**config.mk**
```make
export PLATFORM = ihp-sg13g2
export DESIGN_NAME = pc_sequencer
export DESIGN_NICKNAME = d
export VERILOG_FILES = /design/src/rtl/mips_pc_pkg.sv /design/src/rtl/pc_ras.sv /design/src/rtl/pc_sequencer.sv
export SDC_FILE = /design/constraint.sdc
export NUM_CORES = 1
export LEC_CHECK = 0
export ABC_AREA = 1
export ABC_CLOCK_PERIOD_IN_PS = 3050
export BUFFER_PORTS_ARGS = -buffer_cell sg13g2_buf_4
export CAP_MARGIN = 20
export CORE_MARGIN = 30
export CORE_UTILIZATION = 43
export DETAILED_ROUTE_END_ITERATION = 8
export PLACE_DENSITY = 0.74
export SLEW_MARGIN = 0
export SYNTH_ARGS = -nofsm -noshare
export SYNTH_HDL_FRONTEND = slang
export SYNTH_SLANG_ARGS = --single-unit
```
**constraint.sdc**
```tcl
create_clock -name clock_i -period 3.05 [get_ports clock_i]
set_clock_uncertainty 0.05 [all_clocks]
set_input_delay 0.915 -clock clock_i [delete_from_list [all_inputs] [get_ports clock_i]]
set_output_delay 0.915 -clock clock_i [all_outputs]
set_load 0.03 [all_outputs]
```
**src/rtl/mips_pc_pkg.sv**
```systemverilog
// mips_pc_pkg: shared constants, address type and next-PC source selector for the PC sequencer.
package mips_pc_pkg;
  localparam logic [31:0] DEF_RESET_VEC = 32'h0000_0000;
  localparam logic [31:0] DEF_EXC_VEC = 32'h8000_0180;
  localparam int DEF_INCR = 4;
  localparam int DEF_RAS_DEPTH = 4;
  typedef logic [31:0] addr_t;
  typedef enum logic [2:0] {SEL_SEQ, SEL_BR, SEL_RET, SEL_JMP, SEL_EXC} next_sel_t;
endpackage

```
**src/rtl/pc_ras.sv**
```systemverilog
// pc_ras: circular return-address stack; a push while full overwrites the oldest entry.
module pc_ras #(
  parameter int W = 32,
  parameter int DEPTH = 4
) (
  input  logic         clk_i,
  input  logic         rst_i,
  input  logic         push_i,
  input  logic         pop_i,
  input  logic [W-1:0] data_i,
  output logic [W-1:0] top_o,
  output logic         empty_o,
  output logic         full_o
);
  localparam int PW = $clog2(DEPTH);
  logic [W-1:0] mem_q [DEPTH];
  logic [PW-1:0] top_q, top_d, wr_ptr;
  logic [PW:0] cnt_q, cnt_d;
  logic pop_ok;
  // pop+push together rewrites the current top in place
  always_comb begin
    pop_ok = pop_i && !empty_o;
    wr_ptr = pop_ok ? top_q : top_q + PW'(1);
    top_d = (push_i == pop_ok) ? top_q : push_i ? top_q + PW'(1) : top_q - PW'(1);
    cnt_d = (push_i == pop_ok) ? cnt_q : push_i ? (full_o ? cnt_q : cnt_q + 1'b1) : cnt_q - 1'b1;
  end
  always_ff @(posedge clk_i) begin
    if (rst_i) begin
      top_q <= '0;
      cnt_q <= '0;
    end else begin
      top_q <= top_d;
      cnt_q <= cnt_d;
    end
  end
  always_ff @(posedge clk_i) begin
    if (push_i && !rst_i) mem_q[wr_ptr] <= data_i;
  end
  assign top_o = mem_q[top_q];
  assign empty_o = cnt_q == '0;
  assign full_o = cnt_q == (PW+1)'(DEPTH);
endmodule

```
**src/rtl/pc_sequencer.sv**
```systemverilog
// pc_sequencer: MIPS fetch program counter with prioritised redirects, stall, alignment masking and RAS.
module pc_sequencer
  import mips_pc_pkg::*;
#(
  parameter int    ADDR_W = 32,
  parameter addr_t RESET_VEC = DEF_RESET_VEC,
  parameter addr_t EXC_VEC = DEF_EXC_VEC,
  parameter int    INCR = DEF_INCR,
  parameter int    RAS_DEPTH = DEF_RAS_DEPTH
) (
  input  logic              clock_i,
  input  logic              reset_i,
  input  logic              stall_i,
  input  logic              exception_i,
  input  logic              branch_taken_i,
  input  logic [ADDR_W-1:0] branch_target_i,
  input  logic              jump_i,
  input  logic [ADDR_W-1:0] jump_target_i,
  input  logic              call_i,
  input  logic              ret_i,
  output logic [ADDR_W-1:0] pc_out_o,
  output logic [ADDR_W-1:0] pc_plus4_o,
  output logic              misaligned_o,
  output logic              ras_empty_o,
  output logic              ras_full_o,
  output logic              ras_underflow_o
);
  next_sel_t sel;
  logic adv, push, pop, redir;
  logic [ADDR_W-1:0] pc_q, pc_d, tgt, ras_top;
  logic mis_q, mis_d, und_q, und_d;
  pc_ras #(.W(ADDR_W), .DEPTH(RAS_DEPTH)) u_ras (
    .clk_i  (clock_i),
    .rst_i  (reset_i),
    .push_i (push),
    .pop_i  (pop),
    .data_i (pc_plus4_o),
    .top_o  (ras_top),
    .empty_o(ras_empty_o),
    .full_o (ras_full_o)
  );
  assign pc_plus4_o = pc_q + ADDR_W'(INCR);
  // a ret on an empty stack falls back to sequential and does not let a jump through
  always_comb begin
    sel = exception_i ? SEL_EXC : branch_taken_i ? SEL_BR :
          ret_i ? (ras_empty_o ? SEL_SEQ : SEL_RET) : jump_i ? SEL_JMP : SEL_SEQ;
    adv = !stall_i || exception_i;
    pop = adv && sel == SEL_RET;
    push = adv && jump_i && call_i && (sel == SEL_JMP || sel == SEL_RET);
    tgt = sel == SEL_BR ? branch_target_i : sel == SEL_RET ? ras_top : jump_target_i;
    redir = sel == SEL_BR || sel == SEL_RET || sel == SEL_JMP;
    pc_d = sel == SEL_EXC ? ADDR_W'(EXC_VEC) : redir ? {tgt[ADDR_W-1:2], 2'b00} : pc_plus4_o;
    mis_d = redir && tgt[1:0] != 2'b00;
    und_d = ret_i && ras_empty_o && !exception_i && !branch_taken_i;
  end
  always_ff @(posedge clock_i) begin
    if (reset_i) begin
      pc_q <= ADDR_W'(RESET_VEC);
      mis_q <= 1'b0;
      und_q <= 1'b0;
    end else if (adv) begin
      pc_q <= pc_d;
      mis_q <= mis_d;
      und_q <= und_d;
    end
  end
  assign pc_out_o = pc_q;
  assign misaligned_o = mis_q;
  assign ras_underflow_o = und_q;
endmodule
```
# --- Word-level counts from Yosys, hierarchy flattened ---
# Memories as Yosys holds them, arrays and structs flattened. A register that Yosys moved wholly into a read port is not among the register bits.
# Cells that the tools add are included.
op_classes:
  add_sub_neg: 5
  mul: 0
  n_div: 0
  magnitude_cmp: 0
  n_eq_ne: 7
  n_shift: 0
  muxes: 17
  n_bitwise: 1
  n_reduce_logical: 22
op_table:
  columns: ["op", "count"]
  rows:
  - ["32-bit two-way mux", 4]
  - ["32-bit by 3-bit adder with 32-bit output (second input constant)", 1]
  - ["2-bit two-way mux", 8]
  - ["1-bit logical AND", 10]
  - ["3-bit two-way mux", 3]
  - ["3-bit by 2-bit == test with 1-bit output (second input constant)", 2]
  - ["3-bit == test (second input constant)", 2]
  - ["1-bit logical NOT", 5]
  - ["1-bit logical OR", 4]
  - ["3-bit by 1-bit adder with 3-bit output (second input constant)", 1]
  - ["3-bit by 1-bit == test with 1-bit output (second input constant)", 1]
  - ["3-bit logical NOT", 1]
  - ["3-bit by 1-bit subtractor with 3-bit output (second input constant)", 1]
  - ["2-bit by 1-bit adder with 2-bit output (second input constant)", 1]
  - ["1-bit two-way mux", 2]
  - ["2-bit != test (second input constant)", 1]
  - ["2-bit AND reduction", 1]
  - ["2-bit nonzero test", 1]
  - ["2-bit by 1-bit subtractor with 2-bit output (second input constant)", 1]
  - ["1-bit == test", 1]
  - ["1-bit NOT", 1]
totals:
  regBits: 39
  latchBits: 0
  ram_bits: 128
  rom_bits: 0
  in_bits: 72
  out_inout_bits: 68
  elab_cells: 58
  memories: 1
mem_list:
  columns: ["name", "depth", "word_bits", "rd", "rd_ports_with_merged_regs", "write_ports", "line_no", "rtl"]
  rows:
  - ["u_ras.mem_q", 4, 32, 1, 1, 1, "pc_ras.sv:16", "logic [W-1:0] mem_q [DEPTH];"]

# --- Logic depth before layout (Yosys ltp) ---
# Gate-level depths: netlist of run 1.
logic_depth:
  ltp_word: 11
  mapped_depth: 17
  depth_no_buf: 16

# --- Hierarchy ---
# Synthesis of run 1 repeated with hierarchy kept, for this count alone.
hier_totals:
  cells_unflattened: 1230
  area_unflattened_um2: 17296.9
by_module_without_submodules:
  columns: ["mod", "instances", "cells_per_inst", "area_per_inst_um2", "seq_area_each_um2"]
  rows:
  - ["pc_ras", 1, 813, 12378.4, 6613.5]
  - ["pc_sequencer", 1, 417, 4918.5, 1567.6]

# --- Least setup slack after synthesis of run 1 ---
# No wires, ideal clock.
synth_path:
  path_type: "flip-flop to output port"
  startpoint: "register pc_q[2] (netlist: pc_out_o[2])"
  endpoint: "output port pc_plus4_o[28]"
  arrival_time_ns: 2.009
  required_ns: 2.085
  setup_slack_ns: 0.076
  stages_incl_launch_ff: 14
  path_buffers: 2
  path_cell_list: "dfrbpq_1 -> buf_8 -> nand3_1 -> nor3_2 -> nand4_1 -> nor3_2 -> nand4_1 -> nor3_2 -> nand4_1 -> nor2_2 -> nand3_1 -> a21o_1 -> buf_4 -> inv_1"
synth_between:
  elab_chain_len: 1
synth_lines:
  columns: ["item", "line_no", "rtl"]
  rows:
  - ["start: declaration", "pc_sequencer.sv:30", "logic [ADDR_W-1:0] pc_q, pc_d, tgt, ras_top;"]
  - ["start signal: assignment", "pc_sequencer.sv:58", "pc_q <= ADDR_W'(RESET_VEC);"]
  - ["start signal: assignment", "pc_sequencer.sv:62", "pc_q <= pc_d;"]
  - ["32-bit by 3-bit adder with 32-bit output", "pc_sequencer.sv:42", "assign pc_plus4_o = pc_q + ADDR_W'(INCR);"]
  - ["end: declaration", "pc_sequencer.sv:22", "output logic [ADDR_W-1:0] pc_plus4_o,"]
# No other way between the ends.

# --- Worst setup path after layout of run 1 ---
layout_path:
  startpoint: "register pc_q[2] (netlist: pc_out_o[2])"
  endpoint: "output port pc_plus4_o[29]"
# The elaborated chain is that of the path after synthesis.

==> results of run 1 <==
[what timing repair did]
action,in CTS,in global routing
pin swaps,16,23
resized for setup,31,32
endpoints found under the setup margin,16,22
setup buffers,79,38
[how the worst min path moves through the flow]
stage	from	end	slack, ns	depth (start not counted)
floorplan	u_ras.mem_q[0][12]	u_ras.mem_q[0][12]	0.22	2
global placement	u_ras.mem_q[1][12]	u_ras.mem_q[1][12]	0.23	2
detailed placement	u_ras.mem_q[1][2]	u_ras.mem_q[1][2]	0.23	2
CTS	u_ras.mem_q[1][2]	u_ras.mem_q[1][2]	0.24	2
global route	u_ras.mem_q[0][13]	u_ras.mem_q[0][13]	0.25	2
finish	u_ras.mem_q[0][13]	u_ras.mem_q[0][13]	0.24	2
[registers in the layout, indices dropped and copies added (netlist names), named ones only]
name	flops
u_ras.mem_q	120
pc_out_o	30
u_ras.cnt_q	3
misaligned_o	1
ras_underflow_o	1
u_ras.top_q	2
[cell usage after synthesis, types with 3 or more instances]
cell type / count / area (um2)
buf_1: 64 / 464.5
xnor2_1: 11 / 159.7
a221oi_1: 20 / 290.3
nand3_1: 33 / 299.4
mux2_1: 29 / 526.2
a22oi_1: 6 / 65.09
o21ai_1: 145 / 1315
dfrbpq_1: 159 / 7789
nor3_1: 9 / 81.65
buf_2: 10 / 90.72
nor2_1: 95 / 689.5
nand2b_1: 16 / 145.2
nor3_2: 8 / 130.6
nor2b_1: 8 / 72.58
nor2_2: 3 / 32.66
a21o_1: 5 / 63.50
a21oi_1: 172 / 1560
nand2_1: 125 / 907.2
xor2_1: 5 / 72.58
nand2_2: 5 / 54.43
inv_1: 123 / 669.5
nand4_1: 7 / 76.20
[area by class of cell]
cell class,instances,area (um2),share of cell area [%]
Clock buffer,49,1504,6.978
Clock inverter,1,5.443,0.02525
Inverter,125,707.6,3.283
Multi-Input combinational cell,706,6662,30.91
Sequential cell,159,7795,36.16
Tie cell,163,1183,5.488
Timing Repair Buffer,345,3698,17.15
[cells by family (layout without fill, tap and decap cells)]
kind of cell / after synthesis / after routing / synth area share, %
AOI/OAI and AO/OA: 350 / 350 / 21.21
and+or+nand+nor: 311 / 311 / 16.00
buffers and inverters: 201 / 520 / 8.151
DFF: 159 / 159 / 49.71
muxes: 29 / 29 / 3.358
xor gates and xnor gates: 16 / 16 / 1.482
other: 2 / 163 / 0.09263
[worst register-to-register path: cells and delay by family (launching register included)]
kind                   cells  stage delay (ns)
AO/OA/AOI/OAI              1             0.06
flip-flops                 1             0.19
AND/OR/NAND/NOR           13             1.44
buffers and inverters     21             1.51
[where the power goes]
group          internal [mW]  switching (mW)
Clock                   1.56           0.712
Combinational          0.198           0.301
Sequential              2.95          0.0449
[routing by layer]
metal   vias up  GRT usage, %  wire [um]
Metal1     4492             -          -
Metal4        4        0.6027       2325
Metal3      363         14.23      18830
Metal2     4137         21.64      21700
Metal5        -             0         24
[stage by stage]
step	cell area [um2]	worst slack, ns	TNS (ns)	util [%]	cells
2_1_floorplan	16840	0.07595	0	-	1229
3_3_place_gp	19080	0.06495	0	52.97	1404
3_5_place_dp	19080	-0.01800	-0.02459	52.97	1404
4_1_cts	21290	-0.3840	-4.239	59.12	1533
5_1_grt	21560	-0.7036	-7.318	59.85	1548
6_report	21560	-0.4880	-4.004	59.85	1548
==> results.yml, run 1 <==
critical_path:
  rr_endpoint: "pc_out_o[31]"
  reg2reg_slack_ns: -0.34
  r2r_start: "pc_out_o[2]"
  critPathCaptureType: "output port"
  slowest_delay_ns: 0.20
  cp_data_required_time_ns: 2.08
  critPathLaunchType: "flip-flop"
  crit_start: "pc_out_o[2]"
  worstPathArrival_ns: 2.57
  path_buf_inv: 6
  critical_path.slowest_cell: "nand4_1"
  path_max_fanout: 3
  crit_cells: 17
  crit_end: "pc_plus4_o[29]"
  path_cells: "nand2_2 > nor3_2 > nand4_1 > nor3_1 > nand4_1 > buf_2 > nor3_2 > nand3_1 > nor3_2 > nand3_1 > buf_4 > nor3_2 > buf_1 > buf_1 > buf_2 > xor2_1 > buf_4"
  critPathTopFamily: "simple AND/OR/NAND/NOR gates"
  crit_top_cell: "nor3_2"
  worst-r2r-cell-count: 35
  criticalPathCategory: "reg2out"
layout:
  final_common_cell: "buf_1"
  layout_common_cells: "buf_1, a21oi_1, tiehi, dfrbpq_1, o21ai_1"
  nets: 1621
  n_fill_cell: 1892
  syn2layout_area_growth_pct: 37.55
  final_layout_size_suffix_gt1_share_pct: 16.80
  n_antenna_cell: 0
sta:
  hold_slack_ns: 0.2377
  fmaxAchievable_mhz: 282.6
  fin_ws_ns: -0.4880
  worst_pin_slew_ns: 0.3771
  rsz0062_at_grt: "true"
  drv_fanout: 1
  drv_slew: 0
  finalCriticalPeriod_ns: 3.538
  setup_viol: 14
  hold_violations: 0
  timing.slew.headroom_pct: 84.96
  period_share_pct: 116.0
yosys:
  yosysSeqAreaShare_pct: 49.71
  synth_ff_type: "dfrbpq_1"
  ys.warnings.count: 1
  ys_seq_elements: 159
  synthCells: 1068
  postSynthAreaPerCell_um2: 14.67
  synth_cell_types: 29
  synth.cell_area_um2: 15670
clock_network:
  clk_pin_slew_ns: 0.03
  clockBufferDepth: 3
  htree_num_levels: 5
  insertion_delay_ns: 0.38
  clock_sinks: 159
  numCtsBuffers: 49
  clk_root_buffer_cell: "buf_8"
  hold_buffers: 0
  cts_tree: "built"
die:
  num_io_pins: 140
  core_area_um2: 36020
  die_x_um: 250.9
  tap-cell-count: 0
  rows: 50
  initial_core_util_pct: 43.51
  die_area_um2: 62950
  die_height_um: 250.9
grt:
  antenna_found_initial: 0
  grt.total_usage_pct: 8.913
  grt_pass1_wl_mm: 63.35
  overflow: 0
  grt_max_degree: 17
  grt_pass1_vias: 8860
status:
  outcome: "complete, but fails checks"
  violations: "max-fanout violations, negative setup slack"
detailed_routing:
  drt_iter0_markers: 594
  wl_per_cell_um: 27.69
  wirelength_mm: 42.87
  firstDrtPassIters: 4
  vias_per_cell: 5.811
  via_count: 8996
  drc_errors: 0
  antenna_left: 0
power:
  ir_drop_v: 0.006071
  p_total_mw: 5.760
  p_leak_nw: 1050
  powerDensity_nw_per_um2: 267.2
place:
  routabilityCongestion: 0.5503
  portBuffers: 135
  dp_hpwl_mm: 32.76
hold_path:
  hold_class: "reg2reg"
flow_run:
  max_cap_viol_count: 0
No activity file was read; power rests on OpenSTA's default activity.
==> inputs of run 2 (changes only) <==
--- a/config.mk
+++ b/config.mk
@@ -9,10 +9,12 @@
 export ABC_CLOCK_PERIOD_IN_PS = 3050
 export BUFFER_PORTS_ARGS = -buffer_cell sg13g2_buf_4
 export CAP_MARGIN = 20
+export CELL_PAD_IN_SITES_DETAIL_PLACEMENT = 1
+export CELL_PAD_IN_SITES_GLOBAL_PLACEMENT = 2
 export CORE_MARGIN = 30
-export CORE_UTILIZATION = 43
+export CORE_UTILIZATION = 37
 export DETAILED_ROUTE_END_ITERATION = 8
-export PLACE_DENSITY = 0.74
+export PLACE_DENSITY = 0.92
 export SLEW_MARGIN = 0
 export SYNTH_ARGS = -nofsm -noshare
 export SYNTH_HDL_FRONTEND = slang
==> run 2 against run 1 <==
The run still ends with max-fanout violations, negative setup slack unresolved. Clock power about the same. Register-to-register slack better by 0.03 ns. Hold slack better by 0.0045 ns. Sequential share of layout area is 0.83 points lower. Die area up 12%. Sequential power about the same.
==> results.yml, run 2 (synthesis gave the netlist of run 1 again) <==
detailed_routing:
  antenna_left: 0
  drc_errors: 0
  firstDrtPassIters: 4
  wl_per_cell_um: 30.88
  dr_wl_metal4_mm: 1.676
  via_count: 9089
  wl_metal2_mm: 26.23
  dr_wl_metal3_mm: 21.60
  vias_per_cell: 5.670
  wirelength_mm: 49.50
  drt_iter0_markers: 460
grt:
  grt_max_degree: 17
  grt.total_usage_pct: 9.216
  grt_pass1_vias: 9566
  antenna_found_initial: 0
  overflow: 0
  grt_pass1_wl_mm: 72.81
layout:
  largest_register_ffs: 120
  layout_common_cells: "buf_1, a21oi_1, tiehi, dfrbpq_1, o21ai_1"
  final_common_cell: "buf_1"
  syn2layout_area_growth_pct: 40.80
  nets: 1676
  final_layout_size_suffix_gt1_share_pct: 16.91
  n_antenna_cell: 0
  top_register: "u_ras.mem_q"
sta:
  finalSetupTns_ns: -6.263
  finalCriticalPeriod_ns: 3.507
  hold_slack_ns: 0.2422
  drv_fanout: 1
  timing.slew.headroom_pct: 76.91
  setup_viol: 21
  rsz0062_at_grt: "true"
  period_share_pct: 115.0
  fmaxAchievable_mhz: 285.1
  drv_slew: 0
  fin_ws_ns: -0.4570
  hold_violations: 0
  worst_pin_slew_ns: 0.5789
hold_path:
  hold_class: "reg2reg"
critical_path:
  critPathLaunchType: "flip-flop"
  path_buf_inv: 7
  worstPathArrival_ns: 2.54
  critPathCaptureType: "output port"
  critical_path.slowest_cell: "dfrbpq_2"
  path_max_fanout: 4
  critPathTopFamily: "simple AND/OR/NAND/NOR gates"
  cp_data_required_time_ns: 2.08
  slowest_delay_ns: 0.19
  path_cells: "buf_1 > buf_8 > nand3_1 > nor3_2 > nand4_1 > buf_2 > nor3_2 > nand4_1 > buf_4 > nor3_2 > nand4_1 > buf_2 > nor3_2 > nand4_1 > nand2_1 > nand2_2 > inv_2 > buf_8"
  criticalPathCategory: "reg2out"
clock_network:
  hold_buffers: 0
  clk_root_buffer_cell: "buf_8"
  insertion_delay_ns: 0.38
  clockBufferDepth: 3
  clk_pin_slew_ns: 0.03
  clock_sinks: 159
  htree_num_levels: 5
  cts_tree: "built"
  numCtsBuffers: 49
die:
  die_x_um: 265.8
  die_height_um: 265.8
  tap-cell-count: 0
  initial_core_util_pct: 37.37
  num_io_pins: 140
  core_area_um2: 41930
  die_area_um2: 70650
  rows: 54
flow_run:
  max_cap_viol_count: 0
place:
  dp_hpwl_mm: 35.92
  routabilityCongestion: 0.5406
  portBuffers: 135
power:
  ir_drop_v: 0.002789
  powerDensity_nw_per_um2: 263.8
  p_leak_nw: 1206
status:
  outcome: "complete, but fails checks"
  violations: "max-fanout violations, negative setup slack"
[run 2: cell count changes in the layout (fill, tap and decap cells not counted), sizes merged]
cell  change
buf      +55
[run 2: worst register-to-register path, delay by kind of cell, from the launching register on]
kind	cells	stage delay, ns
buffers and inverters	28	2.08
flip-flops	1	0.19
AO/OA/AOI/OAI	1	0.08
AND/OR/NAND/NOR	8	0.85
[run 2: timing repair]
item / 4_1_cts / 5_1_grt
pin swaps: 15 / 30
endpoints found under the setup margin: 16 / 28
setup buffers: 119 / 57
resized for setup: 40 / 38
[run 2: path summary, 6_finish.rpt]
check	start	to	slack (ns)	cells after the start
worst max-delay path	pc_out_o[3]	pc_plus4_o[30]	-0.46	18
worst min-delay path	u_ras.mem_q[3][11]	u_ras.mem_q[3][11]	0.24	2
worst max register to register	pc_out_o[3]	u_ras.mem_q[3][17]	-0.31	37
worst min register to register	u_ras.mem_q[3][11]	u_ras.mem_q[3][11]	0.24	2
[run 2: routing by layer]
layer	part of all wire, %	GRT usage [%]
Metal2	53	23.13
Metal3	44	14.41
Metal4	3.4	0.2603
Metal5	0	0
[run 2: report_power, final]
group / total [mW] / switching (mW) / internal [mW]
clock: 2.29 / 0.736 / 1.56
sequential: 2.99 / 0.0465 / 2.95
combinational: 0.533 / 0.316 / 0.216
total: 5.82 / 1.10 / 4.72
[run 2: cell type report]
class / count / area, um2
clock buffers: 49 / 1504
clock inverters: 1 / 5.443
fillers: 2997 / 19870
inverters: 125 / 714.9
multi-input cells: 706 / 6690
flip-flops and latches: 159 / 7796
tie cells: 163 / 1183
repair buffers: 400 / 4171
[run 2: metrics by stage]
stage / setup slack, ns / util [%] / power, mW / cells / cell area [um2]
finish: -0.4570 / 52.62 / 5.821 / 1603 / 22060
global route: -0.6188 / 52.62 / 5.993 / 1603 / 22060
CTS: -0.3771 / 51.93 / 5.792 / 1585 / 21770
detailed placement: -0.06591 / 45.83 / 3.487 / 1419 / 19220
global placement: 0.04216 / 45.83 / 3.475 / 1419 / 19220
floorplan: 0.07595 / - / 3.255 / 1229 / 16840
==> inputs of run 3 (changes only) <==
--- a/config.mk
+++ b/config.mk
@@ -8,10 +8,9 @@
 export ABC_AREA = 1
 export ABC_CLOCK_PERIOD_IN_PS = 3050
 export BUFFER_PORTS_ARGS = -buffer_cell sg13g2_buf_4
-export CAP_MARGIN = 20
 export CELL_PAD_IN_SITES_DETAIL_PLACEMENT = 1
 export CELL_PAD_IN_SITES_GLOBAL_PLACEMENT = 2
-export CORE_MARGIN = 30
+export CORE_MARGIN = 20
 export CORE_UTILIZATION = 37
 export DETAILED_ROUTE_END_ITERATION = 8
 export PLACE_DENSITY = 0.92
==> run 3 against run 2 <==
The flow still finishes with violations (max-fanout violations, negative setup slack). Power down 0.19%. Combinational power down 2%. Routed wire length down 3.6%. Sequential power about the same. Hold slack worse by 0.00097 ns. First-iteration DRC count up 22%. Register-to-register slack better by 0.56 ns. Critical path depth down 1. Maximum frequency down 0.40%. Global-route usage up 1.1 points. Sequential cell count unchanged. Clock power about the same.
==> results.yml, run 3 (synthesis gave the netlist of run 1 again) <==
detailed_routing:
  firstDrtPassIters: 5
  dr_wl_metal4_mm: 2.119
  antenna_left: 0
  wl_per_cell_um: 30.25
  dr_wl_metal3_mm: 20.41
  drt_iter0_markers: 563
  wirelength_mm: 47.74
  wl_metal2_mm: 25.21
  via_count: 8991
  vias_per_cell: 5.698
  drc_errors: 0
status:
  violations: "max-fanout violations, negative setup slack"
  outcome: "complete, but fails checks"
critical_path:
  slowest_delay_ns: 0.22
  path_cells: "nand2_2 > nor3_2 > nand4_1 > nor3_2 > nand4_1 > nor3_2 > nand3_1 > nor3_2 > nand3_1 > buf_2 > nor3_2 > buf_2 > nand2_2 > nand2_2 > nand2_2 > buf_2 > buf_8"
  cp_data_required_time_ns: 2.08
  critPathCaptureType: "output port"
  worstPathArrival_ns: 2.56
  critPathLaunchType: "flip-flop"
  path_max_fanout: 3
  criticalPathCategory: "reg2out"
  critical_path.slowest_cell: "nand4_1"
  crit_top_cell: "nor3_2"
sta:
  worst_pin_slew_ns: 0.4506
  fin_ws_ns: -0.4709
  rsz0062_at_grt: "true"
  finalSetupTns_ns: -4.998
  drv_fanout: 1
  finalCriticalPeriod_ns: 3.521
  timing.slew.headroom_pct: 82.03
  setup_viol: 18
  fmaxAchievable_mhz: 284.0
  drv_slew: 0
  period_share_pct: 115.4
  hold_violations: 0
place:
  place_inst: 1413
  place_ws_ns: -0.04191
  postPlaceCellArea_um2: 19140
  portBuffers: 135
  routabilityCongestion: 0.5678
  dp_hpwl_mm: 34.67
grt:
  grt.total_usage_pct: 10.30
  grt_pass1_vias: 9378
  antenna_found_initial: 0
  grt_pass1_wl_mm: 70.62
  grt_max_degree: 17
  overflow: 0
clock_network:
  clockBufferDepth: 3
  clk_root_buffer_cell: "buf_8"
  insertion_delay_ns: 0.37
  cts_tree: "built"
  clock_sinks: 159
  numCtsBuffers: 49
  clk_pin_slew_ns: 0.03
  htree_num_levels: 5
power:
  ir_drop_v: 0.004541
  p_total_mw: 5.809
  powerDensity_nw_per_um2: 267.3
  p_leak_nw: 1188
hold_path:
  hold_class: "reg2reg"
layout:
  final_area_um2: 21730
  layout_common_cells: "buf_1, a21oi_1, tiehi, dfrbpq_1, o21ai_1"
  syn2layout_area_growth_pct: 38.69
  final_layout_size_suffix_gt1_share_pct: 16.10
  final_common_cell: "buf_1"
  nets: 1651
  largest_register_ffs: 120
  top_register: "u_ras.mem_q"
  n_fill_cell: 2900
  layout.cells.non_filler: 1578
  n_antenna_cell: 0
die:
  die_area_um2: 60420
  core_area_um2: 41160
  tap-cell-count: 0
  num_io_pins: 140
  rows: 53
  die_height_um: 245.8
  die_x_um: 245.8
  initial_core_util_pct: 38.08
flow_run:
  max_cap_viol_count: 0
## run 3: final cells by class
class	count	area, um2	share of cell area [%]
Sequential cell	159	7795	35.86
Multi-Input combinational cell	706	6670	30.69
Tie cell	163	1183	5.443
Inverter	125	704.0	3.239
Clock buffer	49	1504	6.920
Timing Repair Buffer	375	3874	17.82
Clock inverter	1	5.443	0.02504
## run 3: metrics by stage
stage	hold slack (ns)	util [%]
after floorplan	0.2157	-
after global placement	0.2281	46.50
after detailed placement	0.2305	46.50
after CTS	0.2395	52.35
after global routing	0.2592	52.81
final	0.2412	52.81
## run 3: critical path, delay by kind of cell, from the launching register on
kind | cells | cell delay, ns
buffers and inverters | 4 | 0.42
flip-flops | 1 | 0.19
AND/OR/NAND/NOR | 13 | 1.58
## run 3: path summary, 6_finish.rpt
kind	startpoint	end	slack [ns]	cells after the start
min reg2reg	u_ras.mem_q[2][4]	u_ras.mem_q[2][4]	0.24	2
max reg2reg	pc_out_o[3]	u_ras.mem_q[0][31]	0.25	23
max	pc_out_o[3]	pc_plus4_o[31]	-0.47	17
min	u_ras.mem_q[2][4]	u_ras.mem_q[2][4]	0.24	2
## run 3: repair_timing
item,4_1_cts,5_1_grt
hold buffers,0,0
gates cloned,0,0
pin swaps,16,26
endpoints found under the setup margin,15,28
gates resized for setup,38,19
setup buffers,101,41
## run 3: report_power, final
part           switching (mW)  internal, mW  total [mW]
combinational           0.315         0.209       0.524
clock                   0.734          1.56        2.29
sequential             0.0476          2.95        2.99
total                    1.10          4.71        5.81
## run 3: metal layers
layer	share of wire, %	up-vias	track usage, %
Metal5	0	-	0
Metal1	-	4557	-
Metal2	53	4202	25.87
Metal3	43	232	15.81
Metal4	4.4	0	0.6760
